===== config.mk =====
export PLATFORM = ihp-sg13g2
export DESIGN_NAME = rf_scoreboard
export DESIGN_NICKNAME = d
export VERILOG_FILES = /design/src/rtl/rf_scoreboard.sv
export SDC_FILE = /design/constraint.sdc
export NUM_CORES = 1
export LEC_CHECK = 0
export BUFFER_PORTS_ARGS = -buffer_cell sg13g2_buf_2
export CAP_MARGIN = 10
export CORE_MARGIN = 20
export CORE_UTILIZATION = 50
export DETAILED_ROUTE_END_ITERATION = 12
export HOLD_SLACK_MARGIN = 0.12
export PLACE_DENSITY = 0.78
export SYNTH_ARGS = -nofsm -noshare
export SYNTH_HDL_FRONTEND = slang
export SYNTH_SLANG_ARGS = --single-unit

===== constraint.sdc =====
create_clock -name clk -period 2.4 [get_ports clk]
set_input_delay 0.24 -clock clk [delete_from_list [all_inputs] [get_ports clk]]
set_output_delay 0.24 -clock clk [all_outputs]
set_load 0.01 [all_outputs]

===== src/rtl/rf_scoreboard.sv =====
// rf_scoreboard
// -------------
// Register hazard scoreboard that sits beside the register-file read, just
// after register decode. It keeps one pending-write counter per architectural
// register. It stalls decode in two cases: when a used source register still
// has an outstanding write, or when issuing would overflow a destination
// counter. Writeback retires pending writes, and a flush clears all tracking.
//
// Ports
//   clk           clock; all state changes on the rising edge
//   rst_b         synchronous active-low reset; overrides every other input
//   dec_valid     an instruction is present in decode
//   dec_ready     decode may issue this cycle (combinational, 0 = stall)
//   rf_rs1..3     source register indices
//   rs_used       per-source use enables {rs3, rs2, rs1}
//   rf_ws1/2      destination register indices
//   rf_we1/2      destination write enables
//   wb_we1/2      writeback retires one write on port 1/2
//   wb_ws1/2      register retired on port 1/2
//   flush         squash: clear all counters and drop the same-cycle issue
//   pending_mask  registered view of the counters, bit r = (count[r] != 0)
//   err_underflow sticky flag: a retire hit a counter that was already zero

module rf_scoreboard #(
  parameter int NREGS  = 16,
  parameter int CNT_W  = 2,
  parameter int PC_IDX = 15
) (
  input  logic              clk,
  input  logic              rst_b,
  input  logic              dec_valid,
  output logic              dec_ready,
  input  logic [3:0]        rf_rs1,
  input  logic [3:0]        rf_rs2,
  input  logic [3:0]        rf_rs3,
  input  logic [2:0]        rs_used,
  input  logic [3:0]        rf_ws1,
  input  logic [3:0]        rf_ws2,
  input  logic              rf_we1,
  input  logic              rf_we2,
  input  logic              wb_we1,
  input  logic [3:0]        wb_ws1,
  input  logic              wb_we2,
  input  logic [3:0]        wb_ws2,
  input  logic              flush,
  output logic [NREGS-1:0]  pending_mask,
  output logic              err_underflow
);

  localparam int IDX_W = 4;
  localparam int SUM_W = CNT_W + 2;
  // Largest count a register may hold, widened to the arithmetic width.
  localparam logic [SUM_W-1:0] CNT_MAX = {2'b00, {CNT_W{1'b1}}};
  localparam logic [IDX_W-1:0] PC_SEL  = IDX_W'(PC_IDX);

  // Counts how many of two (enable, index) pairs select the target register.
  function automatic logic [1:0] hit_count(
    input logic             en_a,
    input logic [IDX_W-1:0] idx_a,
    input logic             en_b,
    input logic [IDX_W-1:0] idx_b,
    input logic [IDX_W-1:0] target
  );
    hit_count = {1'b0, en_a && (idx_a == target)}
              + {1'b0, en_b && (idx_b == target)};
  endfunction

  // Zero-extends a 0..2 increment or decrement to the arithmetic width.
  function automatic logic [SUM_W-1:0] widen2(input logic [1:0] v);
    widen2 = {{CNT_W{1'b0}}, v};
  endfunction

  logic [CNT_W-1:0] count_r [NREGS];
  logic [NREGS-1:0] pending_mask_r;
  logic             err_underflow_r;

  logic [IDX_W-1:0] src_idx_s [3];
  logic [1:0]       req_inc_s [NREGS];
  logic [1:0]       inc_s     [NREGS];
  logic [1:0]       dec_s     [NREGS];
  logic [CNT_W-1:0] next_cnt_s [NREGS];
  logic [NREGS-1:0] next_mask_s;
  logic             raw_hazard_s;
  logic             sat_hazard_s;
  logic             ready_s;
  logic             issue_s;
  logic             underflow_s;

  // Collects the three source indices so the RAW check can loop over them.
  always_comb begin
    src_idx_s[0] = rf_rs1;
    src_idx_s[1] = rf_rs2;
    src_idx_s[2] = rf_rs3;
  end

  // RAW hazard: a used, non-PC source register has an outstanding write.
  always_comb begin
    raw_hazard_s = 1'b0;
    for (int i = 0; i < 3; i++) begin
      raw_hazard_s = raw_hazard_s
                   | (rs_used[i]
                      && (src_idx_s[i] != PC_SEL)
                      && (count_r[src_idx_s[i]] != '0));
    end
  end

  // Requested increments and retire decrements per register. Both are
  // computed without looking at issue, which keeps the saturation check
  // free of a loop back through dec_ready. The PC register is never
  // tracked, so it gets no increment and no decrement.
  always_comb begin
    for (int r = 0; r < NREGS; r++) begin
      if (r == PC_IDX) begin
        req_inc_s[r] = 2'b00;
        dec_s[r]     = 2'b00;
      end else begin
        req_inc_s[r] = hit_count(rf_we1, rf_ws1, rf_we2, rf_ws2, IDX_W'(r));
        dec_s[r]     = hit_count(wb_we1, wb_ws1, wb_we2, wb_ws2, IDX_W'(r));
      end
    end
  end

  // Saturation hazard: issuing would push some destination past CNT_MAX.
  // Retires in this cycle are deliberately not credited here.
  always_comb begin
    sat_hazard_s = 1'b0;
    for (int r = 0; r < NREGS; r++) begin
      sat_hazard_s = sat_hazard_s
                   | (({2'b00, count_r[r]} + widen2(req_inc_s[r])) > CNT_MAX);
    end
  end

  // Stall decision and the qualified issue strobe.
  always_comb begin
    ready_s = ~raw_hazard_s & ~sat_hazard_s;
    issue_s = dec_valid & ready_s & ~flush;
  end

  // Next counter values. A retire that would drive a counter below zero
  // clamps the counter to zero and raises the underflow flag.
  always_comb begin
    underflow_s = 1'b0;
    for (int r = 0; r < NREGS; r++) begin
      logic [SUM_W-1:0] sum_v;
      inc_s[r] = issue_s ? req_inc_s[r] : 2'b00;
      sum_v    = {2'b00, count_r[r]} + widen2(inc_s[r]);
      if (sum_v < widen2(dec_s[r])) begin
        next_cnt_s[r] = '0;
        underflow_s   = 1'b1;
      end else begin
        next_cnt_s[r] = CNT_W'(sum_v - widen2(dec_s[r]));
      end
      next_mask_s[r] = (next_cnt_s[r] != '0);
    end
  end

  // State update: reset wins over flush, and flush wins over normal tracking.
  // A flush does not clear the sticky underflow flag.
  always_ff @(posedge clk) begin
    if (!rst_b) begin
      for (int r = 0; r < NREGS; r++) begin
        count_r[r] <= '0;
      end
      pending_mask_r  <= '0;
      err_underflow_r <= 1'b0;
    end else if (flush) begin
      for (int r = 0; r < NREGS; r++) begin
        count_r[r] <= '0;
      end
      pending_mask_r  <= '0;
      err_underflow_r <= err_underflow_r;
    end else begin
      for (int r = 0; r < NREGS; r++) begin
        count_r[r] <= next_cnt_s[r];
      end
      pending_mask_r  <= next_mask_s;
      err_underflow_r <= err_underflow_r | underflow_s;
    end
  end

  assign dec_ready     = ready_s;
  assign pending_mask  = pending_mask_r;
  assign err_underflow = err_underflow_r;

endmodule


==> summary.txt, run 1 <==
Run status
  • Outcome: finished, final reports clean

Floorplan
  • Core area: 0.01593 mm^2
  • Initial cell density of the core: 0.5167
  • Standard-cell rows: 33
  • Chip height: between 150 and 200 um
  • # Taps: 0
  • Ports: 57
  • Die ar.: between 0.02 and 0.03 mm^2
  • Die X-Extent: 168.3 um

Route
  • Drt first pass iters: 4
  • DRT Wirelength: 21.44 mm
  • Number of remaining DRC errors: 0
  • Total number of vias: 5,188
  • Antenna viol nets, final: 0
  • Mean number of vias per cell: 6.485
  • WL/cell: 26.80 um
  • DR iter-0 viols: 513

Timing
  • Fin worst setup slack: 40.60 ps
  • Headroom to the max-slew limit: 0.8477
  • RSZ-0062 raised after global routing: yes
  • Setup Viol. Count Final: 0
  • Worst Max-Slew Pin Slew: 381.9 ps
  • Final Cycle Share: 0.9831
  • Fin crit period: 2359 ps
  • Fin. Hold Viols: 0
  • Fin. max-slew vios: 0
  • Fmax: ~0.42 GHz
  • Max-fanout violation count: 0
  • Clk_skew: 12.57 ps

Yosys
  • Register area share after synthesis: 0.2738
  • Syn_area_per_cell: roughly 13 um^2
  • Post-synth top area share: 0.2738
  • Distinct cells, synth: 36
  • Mapped cell area: 0.008230 mm^2
  • Register bit total from synthesis: 46
  • Area share of xor/xnor cells in the synthesized design: 0.09877
  • Post-synthesis simple-gate area fraction: 0.3710
  • YS warnings: 1
  • Mux cell area share after synthesis: 0.03638
  • Post-synth top area cell: dfrbpq_1
  • Synth area leaders: dfrbpq_1, nor2_1, xnor2_1
  • Compound-Gate Fraction of Synth Area: 0.1386
  • Mapped Cells: 649
  • Largest family of logic cells by synthesized area: simple AND/OR/NAND/NOR gates

Clock network
  • Number of buffers created by CTS: 9
  • Clock transition at path regs: around 60 ps
  • H-tree levels: 3
  • Clock root buffer: buf_4
  • CTS tree: done
  • # clock sinks: 46
  • Clock latency on the worst-skew pair: 240 ps
  • CTS max path bufs: 2

Critical path
  • Critical path type: reg2reg
  • Setup crit end kind: flip-flop
  • Worst R2R Setup Slack: 40 ps
  • R2R depth: 14
  • CP Launch Type: flip-flop
  • Req. time, crit path: about 2500 ps
  • R2R Path End: err_underflow
  • Worst-path fanout max: 8
  • RR Startpoint: count_r[5][1]
  • Critical path arrival: 2480 ps

Finish
  • Antenna cells: 0
  • Ratio of cells with drive above 1 in the final layout: 0.1238
  • Design Area, Final: 0.009415 mm^2
  • End-of-flow core utilization: 0.5911
  • Synthesis-to-finish area growth: 14.40%
  • NumNets Final: about 840
  • Fin cells: 800

Placed design
  • Placed Cells: 774
  • PortBufs: 55
  • Post-place setup slack: -50.94 ps
  • RD Place Congestion: 0.5423
  • HPWL after detailed placement: 17.72 mm
  • Placed Area: 0.009094 mm^2

Global route
  • Grt ovf: 0
  • Vias in the first global route: 4,772
  • Total track usage: 0.1003
  • Pin count of the biggest net entering global routing: 9
  • First-pass GRT wire length: between 30 and 40 mm
  • Initial antenna violation count: 0

Power
  • Static leakage: 0.4384 uW
  • Peak supply drop: 0.003059 V
  • Final Total Pwr: 1614 uW
  • Pwr dens: about 170 mW/mm^2

Hold path
  • Hold path startpoint: rst_b
  • Worst Hold Class: in2reg
  • Hold depth: 3
  • WHS Endpoint: err_underflow

Flow run
  • Max-capacitance violation count: 0
## synth_stat cells
library cell  instances
tielo                 1
a221oi_1              9
buf_2                12
and3_2                2
nand2b_1             19
mux4_1                5
nor4_2                1
xor2_1               12
nor2_2                3
nor3_1               45
or2_1                17
xnor2_1              44
inv_1                27
nor4_1               14
buf_8                 4
and4_1                4
mux2_1                6
nor2_1              112
a21o_1                6
o21ai_1              44
nor2b_1              22
and3_1                7
or4_1                 5
and2_1               19
buf_4                12
nand3b_1             12
buf_1                18
a22oi_1              10
nand4_1               8
a21oi_1              47
or3_1                 1
dfrbpq_1             46
nand2_1              39
tiehi                 1
nand2b_2              2
nand3_1              13
## per-layer routing
metal	vias up	GRT usage	routed length, um
Metal1	2500	-	-
Metal2	2311	0.2563	9976
Metal3	364	0.1472	8987
Metal4	13	0.01274	2425
Metal5	-	0	49
## worst max-delay path, stage by stage (launching register included)
cell	delay, ps
dfrbpq_1	230
nor3_1	140
a21oi_1	50
mux4_1	200
mux2_1	120
a221oi_1	230
nand4_1	220
buf_1	120
buf_4	100
nor2_1	90
a221oi_1	110
or4_1	230
or4_1	210
a221oi_1	90
a21oi_1	90
## cell families (layout without fill, tap and decap cells)
| logic type | after synthesis | after routing |
|---|---|---|
| mux | 11 | 11 |
| xor+xnor | 56 | 56 |
| compound gates | 116 | 116 |
| other cells | 2 | 47 |
| simple gates | 345 | 345 |
| buf+inv | 73 | 179 |
| flops | 46 | 46 |
## registers in the layout (all words and copies together) (netlist names)
register / cells
count_r: 30
pending_mask: 15
err_underflow: 1
## power breakdown
group / internal (uW) / switching [uW] / total, uW
Clock: 141 / 188 / 329
Combinational: 97.2 / 141 / 239
Sequential: 1040 / 3.74 / 1050
## worst max-delay path by stage
stage | from | end | slack [ps]
5_1_grt | count_r[13][0] | pending_mask[11] | -20
3_3_place_gp | rf_rs2[1] | err_underflow | -50
3_5_place_dp | rf_rs2[1] | err_underflow | -50
4_1_cts | count_r[14][0] | err_underflow | 4
6_report | count_r[5][1] | err_underflow | 40
2_1_floorplan | rf_rs2[2] | err_underflow | 280
## cell type report
type,instances,area (um^2)
tie cells,47,341.1
flip-flops and latches,46,2268
multi-input cells,528,5351
clock inverters,2,10.89
repair buffers,141,1167
inverters,27,147.0
clock buffers,9,130.6
fillers,922,6512
## layout by cell type (no fill, tap or decap), types with 17 or more instances in the layout
| cell type | instances |
|---|---|
| tiehi | 46 |
| xnor2_1 | 44 |
| inv_1 | 29 |
| dfrbpq_1 | 38 |
| nand2b_1 | 19 |
| buf_1 | 76 |
| or2_1 | 17 |
| nand2_1 | 39 |
| a21oi_1 | 47 |
| nor2b_1 | 22 |
| nor2_1 | 105 |
| buf_2 | 62 |
| o21ai_1 | 44 |
| nor3_1 | 44 |
| and2_1 | 19 |
## stage by stage
stage	TNS, ps	hold WS (ps)
after floorplan	0	297.3
after detailed placement	-64.79	374.4
after global routing	-79.08	170.5
after global placement	-54.43	374.8
after CTS	0	177.0
final	0	190.6
## timing repair
item	4_1_cts	5_1_grt
gates cloned	0	0
hold buffers	0	0
pin swaps	0	7
endpoints found under the setup margin	1	26
gates resized for setup	1	20
setup buffers	0	15
Note: power is estimated with default switching activity, not from simulation.
==> inputs of run 2 (changes only) <==
==> config.mk (replaced) <==
export PLATFORM = ihp-sg13g2
export DESIGN_NAME = rf_scoreboard
export DESIGN_NICKNAME = d
export VERILOG_FILES = /design/src/rtl/rf_scoreboard.sv
export SDC_FILE = /design/constraint.sdc
export NUM_CORES = 1
export LEC_CHECK = 0
export CAP_MARGIN = 10
export CORE_MARGIN = 20
export CORE_UTILIZATION = 40
export DETAILED_ROUTE_END_ITERATION = 12
export DONT_BUFFER_PORTS = 1
export HOLD_SLACK_MARGIN = 0.12
export PLACE_DENSITY = 0.63
export SYNTH_ARGS = -nofsm -noshare
export SYNTH_HDL_FRONTEND = slang
export SYNTH_SLANG_ARGS = --single-unit
==> summary.txt, run 2 (synthesized netlist as in run 1, its figures left out) <==
Run status
  • Outcome: finished, violations left
  • Failing checks: negative setup slack

Critical path
  • Crit-path slowest cell: or4_1
  • CP Launch Type: flip-flop
  • Most used cell, CP: a21oi_1
  • Critical path arrival: 2590 ps
  • Req. time, crit path: 2450 ps
  • CP Cell Sequence: nor3_2 -> a21oi_1 -> mux4_1 -> mux2_1 -> a221oi_1 -> buf_1 -> and4_2 -> buf_4 -> a21oi_1 -> nand2_1 -> nand4_1 -> or4_1 -> a221oi_1 -> a21oi_1
  • Critical path type: reg2reg
  • Worst-path fanout max: 5
  • CP peak stage delay: 290 ps
  • WP buf/inv: 2
  • Worst path top cell family by delay: simple AND/OR/NAND/NOR gates
  • Setup crit end kind: flip-flop

Global route
  • Total track usage: 0.08393
  • Vias in the first global route: 4,609
  • First-pass GRT wire length: 31.30 mm
  • Grt ovf: 0
  • Pin count of the biggest net entering global routing: 11
  • Initial antenna violation count: 0

Power
  • Pwr dens: roughly 190 mW/mm^2
  • Logic gate share of total power: 0.109
  • Final Total Pwr: 1730 uW
  • Internal power: between 1000 and 1500 uW
  • Sequential share of power: 0.608
  • Switching Share: 0.1890
  • Psw: 327.0 uW
  • Static leakage: approximately 0.71 uW
  • Clock Power Share: 0.284
  • Peak supply drop: about 0.0027 V

Timing
  • Fin. max-slew vios: 0
  • Worst Max-Slew Pin Slew: approximately 430 ps
  • Fin worst setup slack: -136.6 ps
  • Fin crit period: between 2000 and 3000 ps
  • Headroom to the max-slew limit: 0.8278
  • Setup Viol. Count Final: 2
  • Clk_skew: 6.698 ps
  • Max-fanout violation count: 0
  • Final Cycle Share: 1.057
  • Fmax: 0.3942 GHz
  • RSZ-0062 raised after global routing: yes
  • Final hold slack: 158.9 ps
  • Fin. Hold Viols: 0

Clock network
  • Clock transition at path regs: ~30 ps
  • CTS max path bufs: 2
  • CTS tree: done
  • Clock root buffer: buf_8
  • Number of buffers created by CTS: 9
  • H-tree levels: 3
  • # clock sinks: 46
  • Clock latency on the worst-skew pair: 180 ps

Floorplan
  • Ports: 57
  • # Taps: 0
  • Standard-cell rows: 37
  • Chip height: 183.4 um
  • Core area: between 0.02 and 0.025 mm^2
  • Initial cell density of the core: 0.4114
  • Die ar.: 0.03365 mm^2
  • Die X-Extent: ~180 um

Route
  • DRT Wirelength: 21.28 mm
  • Drt first pass iters: 5
  • Antenna viol nets, final: 0
  • Number of remaining DRC errors: 0
  • DR iter-0 viols: 360
  • Mean number of vias per cell: around 6.5
  • Total number of vias: 4,753
  • WL/cell: 29.18 um

Finish
  • End-of-flow core utilization: 0.4469
  • Largest register FFs: 30
  • Antenna cells: 0
  • Ratio of cells with drive above 1 in the final layout: 0.07682
  • Design Area, Final: 0.008941 mm^2
  • Leading cell types in the layout, fill and taps excluded: nor2_1, buf_1, tiehi
  • NumNets Final: 768
  • Most common cell after layout, fill and taps aside: nor2_1
  • Synthesis-to-finish area growth: 8.642%
  • Filler cells: about 1.3k
  • Top reg by flops: count_r

Placed design
  • Placed Area: 0.008490 mm^2
  • RD Place Congestion: 0.5552
  • PortBufs: 0
  • HPWL after detailed placement: approximately 18 mm
  • Post-place setup slack: -157.0 ps

Hold path
  • Worst Hold Class: in2reg

Flow run
  • Max-capacitance violation count: 0
[run 2: power by group through the flow]
| stage | Sequential, uW | Combinational [uW] | Clock, uW |
|---|---|---|---|
| 6_report | 1050 | 188 | 491 |
| 4_1_cts | 1050 | 179 | 507 |
| 3_5_place_dp | 1060 | 174 | 0 |
| 5_1_grt | 1050 | 203 | 536 |
| 2_1_floorplan | 1060 | 162 | 0 |
| 3_3_place_gp | 1060 | 172 | 0 |
[run 2: routing by layer]
layer	up-vias	global-route usage	wire, um
Metal3	208	0.1400	9965
Metal4	6	0.005379	1335
Metal1	2362	-	-
Metal2	2177	0.1974	9964
Metal5	-	0	10
[run 2: cell type report]
| type | count | area, um^2 | share of cell area |
|---|---|---|---|
| clock buffers | 9 | 212.3 | 0.02374 |
| clock inverters | 2 | 10.89 | 0.001218 |
| inverters | 27 | 147.0 | 0.01644 |
| multi-input cells | 528 | 5420 | 0.6061 |
| flip-flops and latches | 46 | 2259 | 0.2526 |
| tie cells | 47 | 341.1 | 0.03815 |
| repair buffers | 70 | 551.6 | 0.06169 |
[run 2: worst paths after layout]
| path | slack, ps | from | endpoint | depth (start not counted) |
|---|---|---|---|---|
| hold reg to reg | 340 | count_r[3][1] | count_r[3][1] | 2 |
| hold / removal | 160 | rst_b | err_underflow | 2 |
| setup reg to reg | -140 | count_r[5][1] | err_underflow | 14 |
| setup / recovery | -140 | count_r[5][1] | err_underflow | 14 |
[run 2: metrics by stage]
step	std cells	setup TNS, ps
finish	729	-153.2
global route	729	-768.3
CTS	720	0
detailed placement	705	-316.1
global placement	705	-144.6
floorplan	694	0
[run 2: timing repair]
action	4_1_cts	5_1_grt
setup endpoints to repair	4	16
pin swaps	3	18
hold buffers	0	0
gates resized for setup	9	17
setup buffers	4	9
